`src/rtl/m68k_eclock_vma_if.sv`:
```
// m68k_eclock_vma_if: E clock / VPA-VMA bus signals between the transfer logic and the E/VMA engine
interface m68k_eclock_vma_if;
  logic       E_IN;
  logic       E_OUT;
  logic       E_OE;
  logic       M68K_VPA_n;
  logic       BUS_OWNED;
  logic       CYC_S3;
  logic       CYC_S7;
  logic       VMA_n;
  logic       VMA_OE;
  logic       VPA_DONE;
  logic [3:0] E_PHASE;
  modport master (
    output E_IN, M68K_VPA_n, BUS_OWNED, CYC_S3, CYC_S7,
    input  E_OUT, E_OE, VMA_n, VMA_OE, VPA_DONE, E_PHASE
  );
  modport slave (
    input  E_IN, M68K_VPA_n, BUS_OWNED, CYC_S3, CYC_S7,
    output E_OUT, E_OE, VMA_n, VMA_OE, VPA_DONE, E_PHASE
  );
endinterface

```
`src/rtl/m68k_eclock_vma.sv`:
```
// m68k_eclock_vma: 68000 E clock generator/tracker and VPA/VMA cycle engine; M68K_E_DETECT_EN enables external E detection
module m68k_eclock_vma #(
  parameter int E_LOW     = 6,
  parameter int E_HIGH    = 4,
  parameter int DET_WIN   = 255,
  parameter int DET_EDGES = 3
) (
  input logic                M68K_CLK,
  input logic                M68K_RESET_n,
  m68k_eclock_vma_if.slave   bus
);
  localparam logic [1:0] IDLE   = 2'd0;
  localparam logic [1:0] WAIT   = 2'd1;
  localparam logic [1:0] ASSERT = 2'd2;
  localparam logic [1:0] DONE   = 2'd3;
  localparam logic [3:0] PMAX   = 4'(E_LOW + E_HIGH - 1);
  localparam logic [3:0] ELOW   = 4'(E_LOW);
  logic       r_e_s1, r_e_s2, r_e_d, r_vpa_s1, r_vpa_s2;
  logic       r_mode, r_eout, r_vma_oe;
  logic [3:0] r_phase;
  logic [1:0] r_state;
  logic       w_fall;
  logic [3:0] w_phase_nxt;
  logic [1:0] w_state_nxt;
  // sync stages reset high so a pulled-up E or idle VPA never looks like an edge
  always_ff @(posedge M68K_CLK) begin
    if (!M68K_RESET_n) begin
      {r_e_s1, r_e_s2, r_e_d}  <= 3'b111;
      {r_vpa_s1, r_vpa_s2}     <= 2'b11;
    end else begin
      {r_e_s1, r_e_s2, r_e_d}  <= {bus.E_IN, r_e_s1, r_e_s2};
      {r_vpa_s1, r_vpa_s2}     <= {bus.M68K_VPA_n, r_vpa_s1};
    end
  end
  // phase resync on external E falls (input mode only) and transfer FSM next state
  always_comb begin
    w_fall      = r_e_d & ~r_e_s2 & ~r_mode;
    w_phase_nxt = w_fall ? 4'd1 : (r_phase == PMAX ? 4'd0 : r_phase + 4'd1);
    w_state_nxt = !bus.BUS_OWNED ? IDLE :
                  r_state == IDLE   ? ((bus.CYC_S3 & ~r_vpa_s2) ? WAIT : IDLE) :
                  r_state == WAIT   ? (!bus.CYC_S3 ? IDLE : (r_phase == 4'd2 ? ASSERT : WAIT)) :
                  r_state == ASSERT ? (r_phase == PMAX ? DONE : ASSERT) :
                  (bus.CYC_S7 ? IDLE : DONE);
  end
`ifdef M68K_E_DETECT_EN
  localparam int WW = $clog2(DET_WIN + 1);
  localparam int EW = $clog2(DET_EDGES + 1);
  localparam logic [WW-1:0] WMAX = WW'(DET_WIN);
  localparam logic [EW-1:0] EMAX = EW'(DET_EDGES);
  logic [WW-1:0] r_win;
  logic [EW-1:0] r_edges;
  // count external E falls inside the window; fall back to driving E if too few arrive
  always_ff @(posedge M68K_CLK) begin
    if (!M68K_RESET_n) begin
      r_win   <= '0;
      r_edges <= '0;
      r_mode  <= 1'b0;
    end else begin
      if (r_win != WMAX) r_win <= r_win + 1'b1;
      if (w_fall && r_win != WMAX && r_edges != EMAX) r_edges <= r_edges + 1'b1;
      if (r_win == WMAX && r_edges != EMAX) r_mode <= 1'b1;
    end
  end
`else
  // no detector: always drive E, starting the first cycle after reset release
  always_ff @(posedge M68K_CLK) begin
    if (!M68K_RESET_n) r_mode <= 1'b0;
    else r_mode <= 1'b1;
  end
`endif
  // E phase counter, E level derived from the next phase so E_OUT lines up with E_PHASE
  always_ff @(posedge M68K_CLK) begin
    if (!M68K_RESET_n) begin
      r_phase  <= 4'd0;
      r_eout   <= 1'b0;
      r_state  <= IDLE;
      r_vma_oe <= 1'b0;
    end else begin
      r_phase  <= w_phase_nxt;
      r_eout   <= w_phase_nxt >= ELOW;
      r_state  <= w_state_nxt;
      r_vma_oe <= bus.BUS_OWNED;
    end
  end
  assign bus.E_OUT    = r_eout;
  assign bus.E_OE     = r_mode;
  assign bus.E_PHASE  = r_phase;
  assign bus.VMA_n    = ~(r_state == ASSERT || r_state == DONE);
  assign bus.VMA_OE   = r_vma_oe;
  assign bus.VPA_DONE = bus.BUS_OWNED & (r_state == ASSERT) & (r_phase == PMAX);
endmodule

```
`src/flat_wrapper.sv`:
```
// flat-port wrapper written by rule: the top's interface ports become plain ports
module m68k_eclock_vma_flat 
#(
  parameter int E_LOW     = 6,
  parameter int E_HIGH    = 4,
  parameter int DET_WIN   = 255,
  parameter int DET_EDGES = 3
)
  (M68K_CLK, M68K_RESET_n, bus_E_IN, bus_M68K_VPA_n, bus_BUS_OWNED, bus_CYC_S3, bus_CYC_S7, bus_E_OUT, bus_E_OE, bus_VMA_n, bus_VMA_OE, bus_VPA_DONE, bus_E_PHASE);
  m68k_eclock_vma_if bus_i ();
  input logic M68K_CLK;
  input logic M68K_RESET_n;
  input wire logic [$bits(bus_i.E_IN)-1:0] bus_E_IN;
  input wire logic [$bits(bus_i.M68K_VPA_n)-1:0] bus_M68K_VPA_n;
  input wire logic [$bits(bus_i.BUS_OWNED)-1:0] bus_BUS_OWNED;
  input wire logic [$bits(bus_i.CYC_S3)-1:0] bus_CYC_S3;
  input wire logic [$bits(bus_i.CYC_S7)-1:0] bus_CYC_S7;
  output wire logic [$bits(bus_i.E_OUT)-1:0] bus_E_OUT;
  output wire logic [$bits(bus_i.E_OE)-1:0] bus_E_OE;
  output wire logic [$bits(bus_i.VMA_n)-1:0] bus_VMA_n;
  output wire logic [$bits(bus_i.VMA_OE)-1:0] bus_VMA_OE;
  output wire logic [$bits(bus_i.VPA_DONE)-1:0] bus_VPA_DONE;
  output wire logic [$bits(bus_i.E_PHASE)-1:0] bus_E_PHASE;
  assign bus_i.E_IN = bus_E_IN;
  assign bus_i.M68K_VPA_n = bus_M68K_VPA_n;
  assign bus_i.BUS_OWNED = bus_BUS_OWNED;
  assign bus_i.CYC_S3 = bus_CYC_S3;
  assign bus_i.CYC_S7 = bus_CYC_S7;
  assign bus_E_OUT = bus_i.E_OUT;
  assign bus_E_OE = bus_i.E_OE;
  assign bus_VMA_n = bus_i.VMA_n;
  assign bus_VMA_OE = bus_i.VMA_OE;
  assign bus_VPA_DONE = bus_i.VPA_DONE;
  assign bus_E_PHASE = bus_i.E_PHASE;
  m68k_eclock_vma #(.E_LOW(E_LOW), .E_HIGH(E_HIGH), .DET_WIN(DET_WIN), .DET_EDGES(DET_EDGES)) u_core (.M68K_CLK(M68K_CLK), .M68K_RESET_n(M68K_RESET_n), .bus(bus_i));
endmodule
```
`config.mk`:
```
export PLATFORM = ihp-sg13g2
export DESIGN_NAME = m68k_eclock_vma_flat
export DESIGN_NICKNAME = d
export VERILOG_FILES = /design/src/rtl/m68k_eclock_vma_if.sv /design/src/rtl/m68k_eclock_vma.sv /design/src/flat_wrapper.sv
export SDC_FILE = /design/constraint.sdc
export NUM_CORES = 1
export LEC_CHECK = 0
export ABC_AREA = 1
export BUFFER_PORTS_ARGS = -buffer_cell sg13g2_buf_2
export CAP_MARGIN = 20
export CORE_AREA = 35 35 98 101
export DETAILED_ROUTE_END_ITERATION = 10
export DIE_AREA = 0 0 133 136
export GPL_ROUTABILITY_DRIVEN = 0
export GPL_TIMING_DRIVEN = 0
export PLACE_DENSITY = 0.57
export SYNTH_ARGS = -nofsm -noshare
export SYNTH_HDL_FRONTEND = slang
export SYNTH_SLANG_ARGS = --single-unit
```
`constraint.sdc`:
```
create_clock -name M68K_CLK -period 0.8 [get_ports M68K_CLK]
set_input_delay 0.12 -clock M68K_CLK [delete_from_list [all_inputs] [get_ports M68K_CLK]]
set_output_delay 0.12 -clock M68K_CLK [all_outputs]
set_load 0.02 [all_outputs]
```
# Word-level counts from Yosys, hierarchy flattened

Index checks and enable logic that the tools add are counted.

Bits in registers: 14
Input bits: 7
Output and inout port bits: 9
Logic and storage cells: 40

Add/subtract/negate cells: 1
$lt $le $gt $ge: 1
Equality and inequality tests: 5
Muxes and demuxes: 11
Bitwise logic cells: 9
Reductions and logical operators: 3

Operators with widths:

| operator                                                                            | number |
|---|---|
| 2-bit two-way mux                                                                   | 6 |
| 4-bit two-way mux                                                                   | 2 |
| 1-bit bitwise AND                                                                   | 5 |
| 4-bit by 1-bit adder with 4-bit output, second input constant                       | 1 |
| 2-bit == test, second input constant                                                | 2 |
| 4-bit by 2-bit == test with 1-bit output, second input constant                     | 1 |
| 4-bit == test, second input constant                                                | 1 |
| 4-bit by 3-bit greater-or-equal comparator with 1-bit output, second input constant | 1 |
| 1-bit NOT                                                                           | 4 |
| 1-bit two-way mux                                                                   | 3 |
| 2-bit by 1-bit == test with 1-bit output, second input constant                     | 1 |
| 2-bit zero test                                                                     | 1 |
| 2-bit AND reduction                                                                 | 1 |
| 1-bit logical OR                                                                    | 1 |

# Longest topological paths before layout

Gate-level depths: netlist of the first run.

Word-level depth: 5
Mapped depth: 7
Depth with buffers taken out: 7

# Least setup slack after synthesis of the first run

Ideal clock, no wire load.

Path type: flip-flop to flip-flop
From: register u_core.r_phase[0] (netlist: u_core.bus.E_PHASE[0])
To: register u_core.r_eout (netlist: u_core.bus.E_OUT)
Setup time: 0.118 ns
Arrival time: 0.624 ns
Data required time: 0.682 ns
Path slack: 0.059 ns
Stages on the path, launching flop included: 5
Buffers on the path: 0
Period minus slack after synthesis: 0.741 ns
Cells stage by stage: dfrbpq_1 -> nand3_1 -> xnor2_1 -> nand2_2 -> nand2_2

Word-level cells in the longest chain between the ends: 4
Elaborated cells between the ends (all ways): 5
Those cells by class: 1 x add/sub; 1 x order compare; 1 x eq/ne; 2 x mux

RTL lines:

| item                                                                           | RTL line              | text |
|---|---|---|
| start, declared                                                                | m68k_eclock_vma.sv:20 | `logic [3:0] r_phase;` |
| start signal, assigned                                                         | m68k_eclock_vma.sv:79 | `r_phase <= w_phase_nxt;` |
| 4-bit by 1-bit adder with 4-bit output / 4-bit == test (equally long branches) | m68k_eclock_vma.sv:38 | `w_phase_nxt = w_fall ? 4'd1 : (r_phase == PMAX ? 4'd0 : r_phase + 4'd1);` |
| 4-bit two-way mux (*) (2 in series)                                            | m68k_eclock_vma.sv:38 |  |
| 4-bit by 3-bit greater-or-equal comparator with 1-bit output (*)               | m68k_eclock_vma.sv:80 | `r_eout <= w_phase_nxt >= ELOW;` |
| end signal, assigned                                                           | m68k_eclock_vma.sv:75 | `r_eout <= 1'b0;` |
| end signal, assigned                                                           | m68k_eclock_vma.sv:80 |  |
| end, declared                                                                  | m68k_eclock_vma.sv:19 | `logic r_mode, r_eout, r_vma_oe;` |

Mark *: on every way between the ends. The rest lies on a longest branch, timed or not.
A chain may end at the register's enable or synchronous reset.

# Worst setup path after layout of the first run

From: register u_core.r_state[0]
To: output port bus_VPA_DONE

Word-level cells in the longest chain between the ends: 3

RTL lines:

| item                            | RTL line              | text |
|---|---|---|
| start, declared                 | m68k_eclock_vma.sv:21 | `logic [1:0] r_state;` |
| start signal, assigned          | m68k_eclock_vma.sv:81 | `r_state <= w_state_nxt;` |
| 2-bit == test                   | m68k_eclock_vma.sv:90 | `assign bus.VPA_DONE = bus.BUS_OWNED & (r_state == ASSERT) & (r_phase == PMAX);` |
| 1-bit bitwise AND (2 in series) | m68k_eclock_vma.sv:90 |  |
| end, declared                   | flat_wrapper.sv:22    | `output wire logic [$bits(bus_i.VPA_DONE)-1:0] bus_VPA_DONE;` |

Every way passes these cells.

==> flow_metrics.env, run 1 <==
export IMPL_status="complete, but fails checks"
export IMPL_violations="setup timing"
export IMPL_seq_area_frac_synth_pct=59.15
export IMPL_grt_pass1_wl_um=3038
export IMPL_cts_root_buf="buf_2"
export IMPL_synth_seq_cells=14
export IMPL_ant_nets=0
export IMPL_yosysTopAreaCellShare_pct=59.15
export IMPL_cap_violations=0
export IMPL_hold_class="in -> reg"
export IMPL_drv_slew=0
export IMPL_core_mm2=0.003803
export IMPL_via_per_inst=4.355
export IMPL_pin_count=16
export IMPL_crit_fanout=3
export IMPL_fanout_violations=0
export IMPL_cts_buffer_depth=2
export IMPL_fmax_ghz=1.231
export IMPL_drtPass1Iterations=4
export IMPL_power_density_mw_per_mm2=837.2
export IMPL_hold_buffers=0
export IMPL_cts_tree="done"
export IMPL_die_y_um=136
export IMPL_worstPathRequired_ns=0.68
export IMPL_finalWorstSetupSlack_ns=-0.01222
export IMPL_synth_most_common_cell="dfrbpq_1"
export IMPL_dr_wl_metal4_um=23
export IMPL_antenna_cells=0
export IMPL_fin_crit_ns=0.8122
export IMPL_startpoint_type="flip-flop"
export IMPL_tightest_slew_ns=0.1527
export IMPL_wl_per_cell_um=18.42
export IMPL_placementRows=16
export IMPL_area_delta_synth_final_pct=31.61
export IMPL_track_usage_pct=1.594
export IMPL_initial_utilization_pct=30.49
export IMPL_yosys_top_cells_area="dfrbpq_1 (59%), nand2_1 (5.6%), nand2_2 (5.6%)"
export IMPL_end_kind="output pin"
export IMPL_period_share_pct=101.5
export IMPL_dpl_cell_area_mm2=0.001397
export IMPL_grt_setup_unrepaired="true"
export IMPL_critPathKind="reg -> out"
export IMPL_die_w_um=133
export IMPL_nets=116
export IMPL_htreeDepth=1
export IMPL_skew_ns=0.003723
export IMPL_hold_worst_slack_ns=0.07696
export IMPL_cts_buffers=3
export IMPL_grt_pass1_vias=485
export IMPL_synth_top_cells_by_count="dfrbpq_1 (14), nand2_1 (9), inv_1 (7), nor2_1 (7), nand2_2 (6)"
export IMPL_n_tap_cell=0
export IMPL_finalHoldViolations=0
export IMPL_io_buffers=15
export IMPL_metal3_length_um=997
export IMPL_initialDrtViolationCount=5
export IMPL_slew_headroom_pct=93.91
export IMPL_postSynthAreaPerCell_um2=17.05
export IMPL_routed_wl_um=1971
export IMPL_gr_total_overflow=0
export IMPL_syn_instance_count=68
export IMPL_postLayoutCellArea_mm2=0.001526
export IMPL_worstPathArrival_ns=0.69
export IMPL_ys_warn_count=1
export IMPL_power_leakage_nw=147.6
export IMPL_vdd_drop_max_uv=5433
export IMPL_final_setup_viol_count=1
export IMPL_dp_hpwl_um=1628
export IMPL_clk_pin_slew_ns=0.07
export IMPL_clkSinkCount=14
export IMPL_antenna_found_initial=0
export IMPL_ys_flop_type="dfrbpq_1"
export IMPL_drive_above_1_share_pct=38.32
export IMPL_clock_latency_ns=0.17
export IMPL_grt_max_degree=9
export IMPL_die_area_mm2=0.01809
export IMPL_drcViolationCount=0
export IMPL_vias=466
export IMPL_metal2Wirelength_um=949
export IMPL_synth_cell_area_mm2=0.001159
export IMPL_ys_types=17
export IMPL_yosysTopAreaCell="dfrbpq_1"
## logic make-up after synthesis
family                 synth area share [%]
other                                0.6260
AND/OR/NAND/NOR                       28.64
buffers and inverters                 5.164
flip-flops                            59.15
AO/OA/AOI/OAI                         3.912
XOR/XNOR                              2.504
## worst max-delay path, stage by stage (launching register included)
cell and delay [ns]:
dfrbpq_2 0.20, inv_1 0.05, nand3_1 0.09, nor2_2 0.09
buf_8 0.09
## flip-flops by register name, indices dropped and copies added (netlist names)
signal	cells
u_core.bus.E_OE	1
u_core.bus.E_OUT	1
u_core.bus.E_PHASE	4
u_core.bus.VMA_OE	1
u_core.r_e_d	1
u_core.r_e_s1	1
u_core.r_e_s2	1
u_core.r_state	2
u_core.r_vpa_s1	1
u_core.r_vpa_s2	1
## final timing paths
kind                                            start               end  slack, ns  cells past startpoint
worst min register to register        u_core.r_vpa_s1   u_core.r_vpa_s2       0.27                      1
worst min-delay path                     M68K_RESET_n   u_core.r_vpa_s2       0.08                      2
worst max register to register  u_core.bus.E_PHASE[0]  u_core.bus.E_OUT       0.02                      6
worst max-delay path                u_core.r_state[0]      bus_VPA_DONE      -0.01                      4
## timing repair
item / CTS / global route
endpoints found under the hold margin: 0 / 0
gates resized for setup: 6 / 5
endpoints found under the setup margin: 1 / 5
setup buffers: 5 / 2
pin swaps: 1 / 3
gates cloned: 0 / 0
## power by group
part / internal [mW] / switching, mW / total [mW]
registers: 0.948 / 0.00836 / 0.956
logic: 0.0535 / 0.0626 / 0.116
clock network: 0.0755 / 0.130 / 0.205
total: 1.08 / 0.201 / 1.28
## metrics by stage
step / TNS (ns) / utilization (%) / std cells / worst slack [ns] / power, mW
after floorplan: 0 / - / 81 / 0.05884 / 1.031
after global placement: 0 / 36.55 / 96 / 0.06473 / 1.068
after detailed placement: 0 / 36.74 / 97 / 0.05144 / 1.071
after CTS: -0.02618 / 38.74 / 105 / -0.02618 / 1.283
after global routing: -0.1690 / 40.12 / 107 / -0.07934 / 1.324
final: -0.01222 / 40.12 / 107 / -0.01222 / 1.278
## metal layers
layer	GRT usage, %	share of wire (%)	up-vias
Metal4	0	1.2	0
Metal3	3.088	51	4
Metal1	-	-	282
Metal5	0	0	-
Metal2	3.296	48	180
## final cells by class
cell class,count,area [um2]
fill,253,2277
sequential,14,694.9
multi-input combinational,44,413.7
timing repair buffer,23,228.6
tie,14,101.6
inverter,9,59.88
clock buffer,3,27.22
## layout by cell type, fill, tap and decap left out, types with 2 or more instances in the layout
| cell type | count |
|---|---|
| dfrbpq_2 | 5 |
| nand2_1 | 8 |
| inv_4 | 2 |
| nand3_1 | 2 |
| buf_8 | 2 |
| buf_1 | 5 |
| a21oi_1 | 5 |
| nor2_1 | 6 |
| tiehi | 14 |
| nand2b_1 | 5 |
| nor2_2 | 5 |
| inv_1 | 7 |
| nand2_2 | 7 |
| buf_2 | 19 |
| dfrbpq_1 | 9 |
Note: power is estimated with default switching activity, not from simulation.
==> run 2, diff against run 1 <==
GPL_TIMING_DRIVEN = unset   (was 0)
==> run 2 against run 1 <==
Critical path type unchanged; highest routed layer is now Metal3; combinational power hardly changed; die area did not move; worst setup slack better by 0.0031 ns; largest cell class unchanged; maximum frequency up 0.39%; the flow still finishes with violations (setup timing).
==> flow_metrics.env, run 2 (synthesized netlist as in run 1, its figures left out) <==
export IMPL_power_leakage_nw=149.6
export IMPL_grt_pass1_wl_um=3052
export IMPL_seqPwrFrac_pct=74.3
export IMPL_cts_buffers=3
export IMPL_via_per_inst=4.400
export IMPL_cap_violations=0
export IMPL_postLayoutCellArea_mm2=0.001522
export IMPL_combinationalPowerShare_pct=9.1
export IMPL_routed_wl_um=2063
export IMPL_clk_pin_slew_ns=0.09
export IMPL_grt_use_metal2_pct=3.727
export IMPL_metal3_length_um=975
export IMPL_drcViolationCount=0
export IMPL_cts_root_buf="buf_2"
export IMPL_mostFrequentLayoutCells="buf_2 (19), tiehi (14), dfrbpq_1 (9), nand2_1 (8)"
export IMPL_die_y_um=136
export IMPL_tightest_slew_ns=0.1510
export IMPL_final_common_cell="buf_2"
export IMPL_crit_fanout=2
export IMPL_grt_pass1_vias=470
export IMPL_io_buffers=15
export IMPL_ant_nets=0
export IMPL_final_setup_viol_count=1
export IMPL_area_delta_synth_final_pct=31.30
export IMPL_power_internal_mw=1.076
export IMPL_fanout_violations=0
export IMPL_finalHoldViolations=0
export IMPL_worstPathRequired_ns=0.68
export IMPL_vias=462
export IMPL_metal2Wirelength_um=1087
export IMPL_n_tap_cell=0
export IMPL_gr_total_overflow=0
export IMPL_switching_share_pct=16.42
export IMPL_htreeDepth=1
export IMPL_fmax_ghz=1.236
export IMPL_slew_headroom_pct=93.98
export IMPL_r2r_cells=5
export IMPL_hold_buffers=0
export IMPL_hold_class="in -> reg"
export IMPL_antenna_cells=0
export IMPL_cts_buffer_depth=2
export IMPL_wl_per_cell_um=19.65
export IMPL_worstPathArrival_ns=0.69
export IMPL_core_mm2=0.003803
export IMPL_largest_reg_flops=4
export IMPL_dr_wl_metal4_um=0
export IMPL_dpl_cell_area_mm2=0.001397
export IMPL_placementRows=16
export IMPL_fillers=248
export IMPL_clock_latency_ns=0.18
export IMPL_pin_count=16
export IMPL_switchingPower_mw=0.2113
export IMPL_clkSinkCount=14
export IMPL_grt_setup_unrepaired="true"
export IMPL_clock_power_share_pct=16.6
export IMPL_die_w_um=133
export IMPL_seq_area_um2=694.9
export IMPL_multi_input_area_um2=420.9
export IMPL_antenna_found_initial=0
export IMPL_track_usage_pct=1.622
export IMPL_die_area_mm2=0.01809
export IMPL_fin_crit_ns=0.8091
export IMPL_critPathKind="reg -> out"
export IMPL_hold_path_depth=2
export IMPL_status="complete, but fails checks"
export IMPL_period_share_pct=101.1
export IMPL_violations="setup timing"
export IMPL_drive_above_1_share_pct=42.86
export IMPL_dp_hpwl_um=1680
export IMPL_cts_tree="done"
export IMPL_finalWorstSetupSlack_ns=-0.009071
export IMPL_grt_max_degree=8
export IMPL_gr_usage_metal4_pct=0
export IMPL_dpl_worst_slack_ns=0.06261
export IMPL_initial_utilization_pct=30.49
export IMPL_initialDrtViolationCount=11
export IMPL_busiest_layer="Metal2"
export IMPL_use_metal3_pct=2.853
export IMPL_nets=114
export IMPL_drtPass1Iterations=2
export IMPL_skew_ns=0.01290
export IMPL_drv_slew=0
export IMPL_end_kind="output pin"
export IMPL_startpoint_type="flip-flop"
export IMPL_vdd_drop_max_uv=4289
export IMPL_power_density_mw_per_mm2=845.6
==> run 2: cell types whose count changed in the layout (fill, tap and decap cells not counted), sizes merged <==
cell / previous run / this run
buf: 26 / 24
==> run 2: worst paths after layout <==
kind | from | slack, ns | endpoint
worst max register to register | u_core.bus.E_PHASE[0] | 0.03 | u_core.bus.E_OUT
worst max-delay path | u_core.bus.E_PHASE[0] | -0.009 | bus_VPA_DONE
worst min register to register | u_core.r_vpa_s1 | 0.27 | u_core.r_vpa_s2
worst min-delay path | bus_E_IN | 0.10 | u_core.r_e_s1
==> run 2: what timing repair did <==
action                                  in CTS  in global routing
pin swaps                                    2                  3
gates resized for setup                      8                  8
endpoints found under the setup margin       1                  6
setup buffers                                5                  0
endpoints found under the hold margin        0                  0
==> run 2: worst max-delay path, cell delays in order (launching register included) <==
cell	delay (ns)
dfrbpq_2	0.21
inv_1	0.04
nor2_2	0.05
nand2_2	0.06
nor2_2	0.07
buf_8	0.08
==> run 2: final cells by class <==
type                    instances  share of cell area, %
flip-flops and latches         14                  45.65
multi-input cells              44                  27.65
repair buffers                 21                  14.06
tie cells                      14                  6.675
inverters                       9                  4.172
clock buffers                   3                  1.788
==> run 2: per-layer routing <==
layer,vias up,share of wire [%]
Metal5,-,0
Metal4,0,0
Metal3,0,47
Metal2,183,53
Metal1,279,-
==> run 2: power groups by stage <==
| stage | clock network (mW) | logic, mW | registers (mW) |
|---|---|---|---|
| global route | 0.243 | 0.129 | 0.955 |
| detailed placement | 0 | 0.0939 | 0.977 |
| global placement | 0 | 0.0944 | 0.976 |
| CTS | 0.223 | 0.106 | 0.954 |
| finish | 0.214 | 0.117 | 0.956 |
| floorplan | 0 | 0.0455 | 0.985 |
==> run 2: through the flow <==
step / hold slack [ns] / utilization [%] / cells / total power, mW / setup TNS [ns]
floorplan: 0.1522 / - / 81 / 1.031 / 0
global placement: 0.2545 / 36.74 / 97 / 1.071 / 0
detailed placement: 0.2568 / 36.74 / 97 / 1.070 / 0
CTS: 0.09326 / 39.17 / 105 / 1.283 / -0.02400
global route: 0.09701 / 40.03 / 105 / 1.327 / -0.09219
finish: 0.1050 / 40.03 / 105 / 1.287 / -0.009071
==> run 3, diff against run 2 <==
GPL_ROUTABILITY_DRIVEN = unset   (was 0)
PLACE_DENSITY = 0.5   (was 0.57)
SLEW_MARGIN = 10   (was unset)
==> run 3 against run 2 <==
The flow still finishes with violations (setup timing); clock-buffer cell count did not move; sequential cell count did not move; maximum frequency fell by 2.2%; power fell by 1.0%; critical path depth did not move; highest routed layer is now Metal4; die area did not move; clock power barely moved; worst setup slack got worse by 0.018 ns; routed wire length rose by 1.9%; critical endpoint unchanged; via count fell by 2.8%; sequential share of layout area rose by 1.1 points.
==> flow_metrics.env, run 3 (synthesized netlist as in run 1, its figures left out) <==
export IMPL_status="complete, but fails checks"
export IMPL_violations="setup timing"
export IMPL_cts_tree="done"
export IMPL_gr_total_overflow=0
export IMPL_period_share_pct=103.4
export IMPL_fanout_violations=0
export IMPL_vias=449
export IMPL_placementRows=16
export IMPL_drtPass1Iterations=3
export IMPL_antenna_cells=0
export IMPL_largest_reg_flops=4
export IMPL_gp_congestion=0.4718
export IMPL_nets=112
export IMPL_hold_buffers=0
export IMPL_hold_worst_slack_ns=0.09994
export IMPL_finalWorstSetupSlack_ns=-0.02699
export IMPL_worstPathRequired_ns=0.68
export IMPL_clkSinkCount=14
export IMPL_n_tap_cell=0
export IMPL_cap_violations=0
export IMPL_clock_latency_ns=0.18
export IMPL_mostFrequentLayoutCells="buf_2 (18), tiehi (14), dfrbpq_1 (9), nand2_1 (8), nand2_2 (7)"
export IMPL_fin_crit_ns=0.8270
export IMPL_grt_pass1_wl_um=3103
export IMPL_cts_root_buf="buf_2"
export IMPL_fin_util_pct=39.07
export IMPL_initial_utilization_pct=30.49
export IMPL_slew_headroom_pct=94.06
export IMPL_htreeDepth=1
export IMPL_end_kind="output pin"
export IMPL_dpl_cell_area_mm2=0.001397
export IMPL_via_per_inst=4.359
export IMPL_finalHoldViolations=0
export IMPL_power_density_mw_per_mm2=857.2
export IMPL_dp_hpwl_um=1703
export IMPL_final_common_cell="buf_2"
export IMPL_vdd_drop_max_uv=10150
export IMPL_drv_slew=0
export IMPL_die_w_um=133
export IMPL_drive_above_1_share_pct=39.81
export IMPL_ant_nets=0
export IMPL_antenna_found_initial=0
export IMPL_cts_buffer_depth=2
export IMPL_cts_buffers=3
export IMPL_critPathKind="reg -> out"
export IMPL_fmax_ghz=1.209
export IMPL_grt_max_degree=8
export IMPL_worstPathArrival_ns=0.71
export IMPL_io_buffers=15
export IMPL_postLayoutCellArea_mm2=0.001486
export IMPL_skew_ns=0.004998
export IMPL_die_area_mm2=0.01809
export IMPL_track_usage_pct=1.671
export IMPL_power_leakage_nw=148.2
export IMPL_tightest_slew_ns=0.1490
export IMPL_grt_setup_unrepaired="true"
export IMPL_crit_fanout=2
export IMPL_hold_class="in -> reg"
export IMPL_wl_per_cell_um=20.41
export IMPL_initialDrtViolationCount=4
export IMPL_final_setup_viol_count=1
export IMPL_routed_wl_um=2102
export IMPL_startpoint_type="flip-flop"
export IMPL_drcViolationCount=0
export IMPL_clk_pin_slew_ns=0.08
export IMPL_core_mm2=0.003803
export IMPL_die_y_um=136
export IMPL_area_delta_synth_final_pct=28.17
export IMPL_grt_pass1_vias=468
export IMPL_pin_count=16
run 3: path summary, 6_finish.rpt:
kind,depth (start not counted),startpoint,slack (ns),end
hold / removal,2,bus_M68K_VPA_n,0.1,u_core.r_vpa_s1
setup / recovery,5,u_core.bus.E_PHASE[3],-0.03,bus_VPA_DONE
setup reg to reg,5,u_core.bus.E_PHASE[0],0.02,u_core.bus.E_OUT
hold reg to reg,1,u_core.r_e_s1,0.28,u_core.r_e_s2
run 3: area by class of cell:
type	count	area [um2]
Sequential cell	14	694.9
Tie cell	14	101.6
Clock buffer	3	27.22
Timing Repair Buffer	19	181.4
Fill cell	262	2317
Multi-Input combinational cell	44	419.1
Inverter	9	61.69
run 3: report_power, final:
group          total, mW  internal, mW  switching (mW)
clock network      0.215        0.0758           0.139
registers          0.959         0.947          0.0125
logic              0.100        0.0424          0.0577
total               1.27          1.06           0.209
run 3: worst max-delay path: stages (launching register included):
cell,delay [ns]
dfrbpq_2,0.21
inv_1,0.04
nor2_2,0.05
nand2_2,0.07
nor2_2,0.08
buf_8,0.09
run 3: what timing repair did:
item | CTS | global route
setup endpoints to repair | 1 | 7
setup buffers | 3 | 0
gates cloned | 0 | 0
pin swaps | 1 | 4
hold endpoints to repair | 0 | 0
resized for setup | 5 | 6
run 3: metal layers:
layer	share of wire [%]	GRT usage (%)	wire [um]
Metal2	58	4.209	1211
Metal3	42	2.658	878
Metal4	0.62	0	13
Metal5	0	0	0
run 3: through the flow:
stage          power, mW  worst slack (ns)   TNS, ns  cells
2_1_floorplan      1.031           0.05884         0     81
3_3_place_gp       1.072           0.05574         0     97
3_5_place_dp       1.071           0.05097         0     97
4_1_cts            1.287          -0.04249  -0.09797    103
5_1_grt            1.325          -0.08439   -0.1918    103
6_report           1.274          -0.02699  -0.02699    103
